File: config.mk
export PLATFORM = asap7
export DESIGN_NAME = gru_uart_host
export DESIGN_NICKNAME = d
export VERILOG_FILES = /design/src/rtl/gru_uart_host.sv
export SDC_FILE = /design/constraint.sdc
export NUM_CORES = 1
export LEC_CHECK = 0
export ABC_AREA = 1
export BUFFER_PORTS_ARGS = -buffer_cell BUFx2_ASAP7_75t_R
export CAP_MARGIN = 10
export CORE_MARGIN = 0.75
export CORE_UTILIZATION = 45
export CORNER = TC
export DETAILED_ROUTE_END_ITERATION = 8
export SYNTH_ARGS = -nofsm -noshare
export SYNTH_HDL_FRONTEND = slang
export SYNTH_SLANG_ARGS = --single-unit
File: constraint.sdc
# times in ps, capacitances in fF
create_clock -name clk -period 825 [get_ports clk]
set_input_delay 82.5 -clock clk [delete_from_list [all_inputs] [get_ports clk]]
set_output_delay 82.5 -clock clk [all_outputs]
set_load 10 [all_outputs]
File: src/rtl/gru_uart_host.sv
// gru_uart_host: streams a payload RAM to a GRU target over 8N1 UART and
// collects result words. Optional RECV watchdog: GRU_HOST_TIMEOUT_EN.
module gru_uart_host #(
    parameter int CLKS_PER_BIT = 10417,
    parameter int TX_WORDS     = 33,
    parameter int RX_WORDS     = 12,
    parameter int TIMEOUT_CLKS = 2000000
) (
    input  logic        clk,
    input  logic        rstn,
    input  logic        i_wr_en,
    input  logic [5:0]  i_wr_addr,
    input  logic [31:0] i_wr_data,
    input  logic        i_start,
    input  logic [3:0]  i_rd_addr,
    output logic [31:0] o_rd_data,
    output logic        o_uart_tx,
    input  logic        i_uart_rx,
    output logic        o_busy,
    output logic        o_done,
    output logic        o_timeout_err
);
    localparam int CW  = (CLKS_PER_BIT > 2) ? $clog2(CLKS_PER_BIT) : 1;
    localparam int TBW = $clog2(4 * TX_WORDS + 1);
    localparam int RBW = $clog2(4 * RX_WORDS + 1);
    localparam int TAW = (TX_WORDS > 1) ? $clog2(TX_WORDS) : 1;
    localparam int RAW = (RX_WORDS > 1) ? $clog2(RX_WORDS) : 1;
    localparam logic [CW-1:0]  BIT_END  = CW'(CLKS_PER_BIT - 1);
    localparam logic [CW-1:0]  HALF_END = CW'(CLKS_PER_BIT / 2 - 1);
    localparam logic [TBW-1:0] TX_LAST  = TBW'(4 * TX_WORDS - 1);
    localparam logic [RBW-1:0] RX_LAST  = RBW'(4 * RX_WORDS - 1);

    typedef enum logic [1:0] {IDLE, SEND, RECV, DONE} state_t;
    typedef enum logic [2:0] {R_IDLE, R_START, R_DATA, R_STOP, R_WAIT} rx_state_t;

    state_t         state, state_nx;
    rx_state_t      rx_st, rx_st_nx;
    logic [31:0]    tx_mem [TX_WORDS];
    logic [31:0]    rx_mem [RX_WORDS];
    logic [CW-1:0]  tx_clk, rx_clk;
    logic [3:0]     tx_bit;
    logic [TBW-1:0] tx_byte;
    logic [31:0]    tx_word, rx_word;
    logic [7:0]     tx_cur, rx_sh;
    logic [2:0]     rx_bit;
    logic [RBW-1:0] rx_cnt;
    logic [RAW-1:0] wr_idx;
    logic           tx_val, tx_bit_end, tx_end, start;
    logic           rx_s1, rx_s2, rx_s3, rx_valid, wr_pend, to_hit;

    assign start      = (state == IDLE) && i_start;
    assign o_busy     = (state == SEND) || (state == RECV);
    assign o_done     = (state == DONE);
    assign tx_word    = tx_mem[TAW'(tx_byte >> 2)];
    assign tx_cur     = tx_word[{tx_byte[1:0], 3'b000} +: 8];
    assign tx_bit_end = (tx_clk == BIT_END);
    assign tx_end     = tx_bit_end && (tx_bit == 4'd9) && (tx_byte == TX_LAST);

    // Frame slot 0 is the start bit, 1..8 data LSB first, 9 the stop bit.
    always_comb begin
        tx_val = 1'b1;
        if (tx_bit == 4'd0)
            tx_val = 1'b0;
        else if (tx_bit <= 4'd8)
            tx_val = tx_cur[3'(tx_bit - 4'd1)];
    end

    always_comb begin
        state_nx = state;
        unique case (state)
            IDLE: if (i_start) state_nx = SEND;
            SEND: if (tx_end) state_nx = RECV;
            RECV: begin
                if (rx_valid && rx_cnt == RX_LAST)
                    state_nx = DONE;
                else if (to_hit)
                    state_nx = IDLE;
            end
            DONE: state_nx = IDLE;
            default: state_nx = IDLE;
        endcase
    end

    always_comb begin
        rx_st_nx = rx_st;
        unique case (rx_st)
            R_IDLE:  if (!rx_s2 && rx_s3) rx_st_nx = R_START;
            R_START: if (rx_clk == HALF_END) rx_st_nx = rx_s2 ? R_IDLE : R_DATA;
            R_DATA:  if (rx_clk == BIT_END && rx_bit == 3'd7) rx_st_nx = R_STOP;
            R_STOP:  if (rx_clk == BIT_END) rx_st_nx = rx_s2 ? R_IDLE : R_WAIT;
            R_WAIT:  if (rx_s2) rx_st_nx = R_IDLE;
            default: rx_st_nx = R_IDLE;
        endcase
    end

    always_ff @(posedge clk or negedge rstn) begin
        if (!rstn) begin
            rx_s1    <= 1'b1;
            rx_s2    <= 1'b1;
            rx_s3    <= 1'b1;
            rx_st    <= R_IDLE;
            rx_clk   <= '0;
            rx_bit   <= '0;
            rx_sh    <= '0;
            rx_valid <= 1'b0;
        end else begin
            rx_s1    <= i_uart_rx;
            rx_s2    <= rx_s1;
            rx_s3    <= rx_s2;
            rx_st    <= rx_st_nx;
            rx_valid <= 1'b0;
            unique case (rx_st)
                R_START: rx_clk <= (rx_clk == HALF_END) ? '0 : rx_clk + 1'b1;
                R_DATA: begin
                    if (rx_clk == BIT_END) begin
                        rx_clk <= '0;
                        rx_sh  <= {rx_s2, rx_sh[7:1]};
                        rx_bit <= rx_bit + 1'b1;
                    end else begin
                        rx_clk <= rx_clk + 1'b1;
                    end
                end
                R_STOP: begin
                    if (rx_clk == BIT_END) begin
                        rx_clk   <= '0;
                        rx_valid <= rx_s2;
                    end else begin
                        rx_clk <= rx_clk + 1'b1;
                    end
                end
                default: begin
                    rx_clk <= '0;
                    rx_bit <= '0;
                end
            endcase
        end
    end

    always_ff @(posedge clk or negedge rstn) begin
        if (!rstn) begin
            state     <= IDLE;
            tx_clk    <= '0;
            tx_bit    <= '0;
            tx_byte   <= '0;
            rx_cnt    <= '0;
            rx_word   <= '0;
            wr_pend   <= 1'b0;
            wr_idx    <= '0;
            o_uart_tx <= 1'b1;
            o_rd_data <= '0;
        end else begin
            state     <= state_nx;
            wr_pend   <= 1'b0;
            o_uart_tx <= (state == SEND) ? tx_val : 1'b1;
            o_rd_data <= (32'(i_rd_addr) < RX_WORDS) ? rx_mem[RAW'(i_rd_addr)] : '0;
            if (start) begin
                tx_clk  <= '0;
                tx_bit  <= '0;
                tx_byte <= '0;
                rx_cnt  <= '0;
            end else if (state == SEND) begin
                if (tx_bit_end) begin
                    tx_clk <= '0;
                    if (tx_bit == 4'd9) begin
                        tx_bit  <= '0;
                        tx_byte <= tx_byte + 1'b1;
                    end else begin
                        tx_bit <= tx_bit + 1'b1;
                    end
                end else begin
                    tx_clk <= tx_clk + 1'b1;
                end
            end
            // Bytes shift in from the top so byte 0 ends up in bits 7:0.
            if (state == RECV && rx_valid) begin
                rx_word <= {rx_sh, rx_word[31:8]};
                rx_cnt  <= rx_cnt + 1'b1;
                if (rx_cnt[1:0] == 2'd3) begin
                    wr_pend <= 1'b1;
                    wr_idx  <= RAW'(rx_cnt >> 2);
                end
            end
        end
    end

    always_ff @(posedge clk) begin
        if (i_wr_en && !o_busy && 32'(i_wr_addr) < TX_WORDS)
            tx_mem[TAW'(i_wr_addr)] <= i_wr_data;
        if (wr_pend)
            rx_mem[wr_idx] <= rx_word;
    end

`ifdef GRU_HOST_TIMEOUT_EN
    localparam int TOW = $clog2(TIMEOUT_CLKS + 1);
    logic [TOW-1:0] to_cnt;
    logic           to_err;

    assign to_hit        = (state == RECV) && (to_cnt == TOW'(TIMEOUT_CLKS - 1));
    assign o_timeout_err = to_err;

    always_ff @(posedge clk or negedge rstn) begin
        if (!rstn) begin
            to_cnt <= '0;
            to_err <= 1'b0;
        end else begin
            to_cnt <= (state != RECV || rx_valid) ? '0 : to_cnt + 1'b1;
            if (start)
                to_err <= 1'b0;
            else if (to_hit && state_nx == IDLE)
                to_err <= 1'b1;
        end
    end
`else
    assign to_hit        = 1'b0;
    assign o_timeout_err = 1'b0;
`endif

endmodule

; ---- Word level (Yosys, flattened, before mapping)
; Memory sizes are Yosys's and may differ from the RTL's.
; Cells that the tools add are included.
[totals]
reg_bits = 136
mem_bits_rw = 1440
in_bits = 47
word_cells = 129
n_memories = 2
[op_classes]
addsub = 7
n_lt_le_gt_ge = 4
eq_ne = 24
shift = 1
n_mux = 44
n_bitwise = 1
n_reduce_logical = 28
[memory_table]
columns = name, words, word_bits, read_ports, rd_ports_with_merged_regs, wr, line
row1 = tx_mem, 33, 32, 1, 0, 1, 38  ; logic [31:0] tx_mem [TX_WORDS];
row2 = rx_mem, 12, 32, 1, 0, 1, 39  ; logic [31:0] rx_mem [RX_WORDS];
[ops]
columns = op, n
row1 = 2-to-1 mux 14 bit, 5
row2 = 2-to-1 mux 32 bit, 1
row3 = 2-to-1 mux 8 bit, 4
row4 = variable part select 32 x 6 -> 8 bit, 1
row5 = "adder 14 x 1 -> 14 bit, second input constant", 2
row6 = "== test 14 bit, second input constant", 2
row7 = case mux 14 bit (2 select lines), 1
row8 = 2-to-1 mux 3 bit, 7
row9 = "!= test 2 bit, second input constant", 9
row10 = 2-to-1 mux 4 bit, 4
row11 = case mux 3 bit (5 select lines), 1
row12 = "== test 14 x 13 -> 1 bit, second input constant", 1
row13 = 2-to-1 mux 1 bit, 12
row14 = 2-to-1 mux 6 bit, 2
row15 = logical AND 1 bit, 9
row16 = "adder 8 x 1 -> 8 bit, second input constant", 1
row17 = "== test 8 bit, second input constant", 1
row18 = 2-to-1 mux 2 bit, 4
row19 = case mux 2 bit (4 select lines), 1
row20 = AND reduction 2 bit, 4
row21 = nonzero test 2 bit, 4
row22 = "adder 6 x 1 -> 6 bit, second input constant", 1
row23 = "== test 2 bit, second input constant", 3
row24 = "== test 3 x 2 -> 1 bit, second input constant", 2
row25 = other kinds (23), 27

; ---- Logic depth before layout (Yosys ltp)
[logic_depth]
ltp_word = 7
mapped_depth = 16
depth_no_buf = 14

; ---- Least setup slack after synthesis
; OpenSTA, ideal clock, no wires.
[synth_path]
kind = input to register
startpoint = in i_wr_addr[1]
endpoint = mem tx_mem[16][1]
setup_ps = 20.0
arrival_ps = 342.4
setup_slack_ps = 462.6
path_stages = 10
path_buffers = 2
cell_sequence = INVx2 -> AND3x1 -> INVx2 -> OAI21x1 -> NAND2x1 -> OR4x1 -> BUFx6f -> NOR2x2 -> BUFx3 -> AO21x1
[synth_via]
elab_chain_len = 4
[synth_rtl]
columns = item, line
row1 = "start, declared", 12  ; input logic [5:0] i_wr_addr,
row2 = less-than comparator 6 bit, 187  ; if (i_wr_en && !o_busy && 32'(i_wr_addr) < TX_WORDS)
row3 = logical AND 1 bit, 187
row4 = 2-to-1 mux 1 bit, 187
row5 = 2-to-1 mux 1 bit (implied by the code), 188  ; tx_mem[TAW'(i_wr_addr)] <= i_wr_data;
row6 = "end, declared", 38
; Several ways; a longest one is shown, not always the timed one.

; ---- Final worst setup path
[layout_path]
startpoint = reg tx_byte[3]
endpoint = reg o_uart_tx
[layout_via]
elab_chain_len = 7
[layout_rtl]
columns = item, line
row1 = "start, declared", 42  ; logic [TBW-1:0] tx_byte;
row2 = "start signal, assigned", 166  ; tx_byte <= tx_byte + 1'b1;
row3 = memory read (33 x 32 bit), -
row4 = variable part select 32 x 6 -> 8 bit, 55  ; assign tx_cur = tx_word[{tx_byte[1:0], 3'b000} +: 8];
row5 = binary-select mux 1 bit (select 3 bit), 65  ; tx_val = tx_cur[3'(tx_bit - 4'd1)];
row6 = 2-to-1 mux 1 bit (implied by the code), 65
row7 = 2-to-1 mux 1 bit, 64  ; else if (tx_bit <= 4'd8)
row8 = 2-to-1 mux 1 bit, 62  ; if (tx_bit == 4'd0)
row9 = 2-to-1 mux 1 bit, 154  ; o_uart_tx <= (state == SEND) ? tx_val : 1'b1;
row10 = "end signal, assigned", 154
row11 = "end, declared", 17  ; output logic o_uart_tx,
; Every way passes these cells. The select of a mux whose other input is x is not followed.
; A chain may end at the register's enable or synchronous reset.

==> impl_metrics.csv <==
group,metric,value,unit
clocking,clock_latency,105,ps
route,finalWirelength,25.93,mm
setup_path,rr_endpoint,"o_uart_tx",
pwr,sw_frac_of_total,21.21,%
setup_path,rrSetupSlack,204,ps
setup_path,rr_worst_depth,15,
clocking,cts_tree,"done",
synth,synth_xor_area_share,0.05883,%
final_layout,fin_util,46.12,%
setup_path,slowest_delay,147,ps
synth,synth_area_leaders,"DFFHQNx1, NOR2x1, AO21x1, AO21x2, AOI21x1",
synth,syn_area,1090,um2
setup_path,endpoint,"o_uart_tx",
synth,synth_seq_cells,1576,
setup_path,reg2reg_from,"tx_byte[3]",
clocking,cts.hold.buffers_added,7,
pwr,p_int,0.003541,W
timing,maxSlewViolCount,0,
setup_path,critPathLaunchType,"register",
route,drtPass1Iterations,5,
floorplan,io_pins,83,
timing,relSlewSlack,5.413,%
setup_path,crit_family,"buffers and inverters",
timing,fmax,1.609,GHz
clocking,cts.repair.resized,0,
timing,fin_crit_sh,75.32,%
synth,synthAdderAreaFrac,0,%
clocking,path_clk_slew,16,ps
synth,ys.flop_type,"DFFHQNx1",
setup_path,endpoint_kind,"register",
synth,avgSynthCellArea,0.1331,um2
timing,fin_crit,621.4,ps
final_layout,drive_gt1_share,18.36,%
synth,yosysSeqAreaShare,43.24,%
timing,worstMarginPinSlew,302.7,ps
hold_path,min_from,"i_start",
timing,finalSetupViolations,0,
final_layout,area_delta_synth_final,2.242,%
synth,yosys.cell_types.count,41,
global_routing,grt_pass1_wl,37.69,mm
final_layout,fillers,11749,
placed_design,dp_cells,8286,
pwr,ir_drop,0.002611,V
route,post_drt_via_cell_ratio,8.254,
synth,synthCells,8195,
clocking,cts_made_buffers,88,
final_layout,fin_cells,8458,
placed_design,port_buffers,81,
setup_path,startpoint,"tx_byte[3]",
setup_path,critical_path.cell_chain,"INVx8 > BUFx24 > BUFx24 > BUFx6f > AOI21x1 > OAI21x1 > AOI21x1 > NOR3x1 > AOI21x1 > NAND2x1 > NAND3x1 > OAI21x1 > NAND2x1 > NOR3x1 > OAI21x1",
floorplan,chipHeight,50.73,um
synth,synth_area_leader_cell,"DFFHQNx1",
floorplan,initial_core_util,45.11,%
placed_design,hpwlAfterDp,14.85,mm
route,avgRoutedWirePerCell,3.066,um
pwr,clockPowerShare,47.5,%
run,maxCapViolations,0,
floorplan,core_area,2417,um2
route,drc,0,
status,outcome,"finished clean",
setup_path,worstSetupPathType,"register to register",
pwr,power_density,4033,nW/um2
setup_path,cp_num_buf_inv,4,
pwr,p_comb_share,3.5,%
synth,synth_top_area_share,38.51,%
route,via_count,69811,
pwr,p_seq_share,49.0,%
pwr,power.switching,0.0009537,W
global_routing,grt-ovfl-total,0,
synth,yosysMostFrequentCell,"NOR2x1",
setup_path,critPathArrivalTime,704,ps
placed_design,place_congestion,0.5640,
synth,yosysWarnings,1,
clocking,cts.htree.levels,3,
setup_path,cp_slowest_cell,"DFFASRHQNx1",
synth,ys_top_cells_by_count,"NOR2x1, DFFHQNx1, AO21x1",
synth,synth_comb_area_leader,"compound AO/OA/AOI/OAI gates",
timing,hold_violations,0,
floorplan,die-area,2573,um2
global_routing,grtUsageTotal,11.84,%
floorplan,fp-row-count,182,
final_layout,diodes,0,
route,drt_iter0_markers,1481,
synth,synth_compound_area_share,28.92,%
global_routing,grt_max_degree,117,
hold_path,hold_class,"input port to register",
setup_path,worstPathRequired,908,ps
synth,synthSimpleGateAreaFrac,20.10,%
clocking,clock_sinks,1576,
timing,rsz0062_at_grt,"no",
floorplan,die_width,50.73,um
pwr,p_leak,1112,nW
setup_path,crit_fanout,59,
timing,fin_worst_skew,14.05,ps
global_routing,grt_pass1_vias,61268,
synth,async_flop_share,8.629,%
clocking,cts_buffer_depth,3,
final_layout,fin_nets,7976,
setup_path,path_depth,15,
route,ant_nets,0,
clocking,cts_root_buf,"BUFx16f",
timing,finalSetupTns,0,ps
clocking,postCtsSetupBuffers,0,
-- state kept, by name, summed over array words and instances (netlist names) --
name / cells
o_rd_data: 32
o_uart_tx: 1
rx_bit: 3
rx_clk: 14
rx_cnt: 6
rx_mem: 384
rx_s1: 1
rx_s2: 1
rx_s3: 1
rx_sh: 8
rx_st: 3
rx_valid: 1
rx_word: 32
state: 2
tx_bit: 4
tx_byte: 8
tx_clk: 14
tx_mem: 1056
wr_idx: 4
wr_pend: 1
-- stage by stage --
stage	worst slack, ps	total power [W]	hold slack, ps	area (um2)
final	203.6	0.004496	23.91	1115
after global routing	194.3	0.004577	15.39	1115
after CTS	208.2	0.004513	3.886	1114
after detailed placement	207.1	0.002432	48.98	1063
after global placement	222.6	0.002432	48.81	1063
after floorplan	462.6	0.002402	46.63	1096
-- cell type report --
class | instances | area, um2 | area share (%)
tie cells | 137 | 5.992 | 0.5375
clock inverters | 20 | 2.202 | 0.1975
clock buffers | 143 | 48.01 | 4.306
flip-flops and latches | 1576 | 471.5 | 42.29
well taps | 456 | 13.30 | 1.193
inverters | 317 | 14.35 | 1.287
repair buffers | 237 | 24.45 | 2.193
multi-input cells | 5572 | 535.1 | 48.00
-- cell usage in the layout, fill, tap and decap left out, types with 8 or more instances in the layout --
cell	netlist	routed
AND2x2	187	187
AND3x1	71	71
AO21x1	1361	1361
AO21x2	672	672
AO22x1	8	8
AO32x1	58	58
AOI211x1	41	41
AOI21x1	485	485
BUFx10	0	24
BUFx16f	0	9
BUFx2	512	96
BUFx24	0	91
BUFx3	116	84
BUFx4f	18	16
BUFx6f	5	56
DFFASRHQNx1	136	136
DFFHQNx1	1440	1440
INVx1	306	302
INVx2	10	9
INVx3	1	12
NAND2x1	464	464
NAND3x1	10	10
NOR2x1	1598	1598
NOR2x2	33	33
NOR3x1	17	17
OA211x2	31	31
OA21x2	100	100
OAI21x1	335	335
OR2x2	26	26
OR3x1	35	35
TIEHIx1	1	136
-- metal layers --
layer | wire (um) | track usage (%) | part of all wire, % | vias up
M7 | 8 | 0.006445 | 0.031 | -
M3 | 13150 | 25.68 | 51 | 3111
M1 | - | - | - | 26448
M2 | 10570 | 28.50 | 41 | 39955
M5 | 423 | 1.413 | 1.6 | 4
M6 | 0 | 0.002416 | 0 | 4
M4 | 1772 | 1.618 | 6.8 | 289
-- power by group through the flow --
stage	Combinational, W	Sequential (W)	Clock (W)
final	0.000157	0.00220	0.00214
after global routing	0.000165	0.00220	0.00221
after CTS	0.000158	0.00221	0.00215
after detailed placement	0.000157	0.00228	0
after global placement	0.000156	0.00228	0
after floorplan	0.000128	0.00227	0
-- logic make-up after synthesis --
group | count (synthesis)
and+or+nand+nor | 2457
xor gates and xnor gates | 4
DFF | 1576
AOI/OAI and AO/OA | 3111
other | 2
buffers and inverters | 1045
-- worst min path at each step --
stage,endpoint,cells past startpoint,slack (ps)
after floorplan,rx_s2,1,47
after global placement,rx_s2,1,49
after detailed placement,rx_s2,1,49
after CTS,state[0],4,4
after global routing,state[0],4,15
final,state[0],4,24
-- worst register-to-register path: cells and delay by family, from the launching register on --
family,cells,stage delay [ps]
compound gates,6,137
flops,1,147
buf+inv,4,215
simple gates,5,103
No activity file was read; power rests on OpenSTA's default activity.
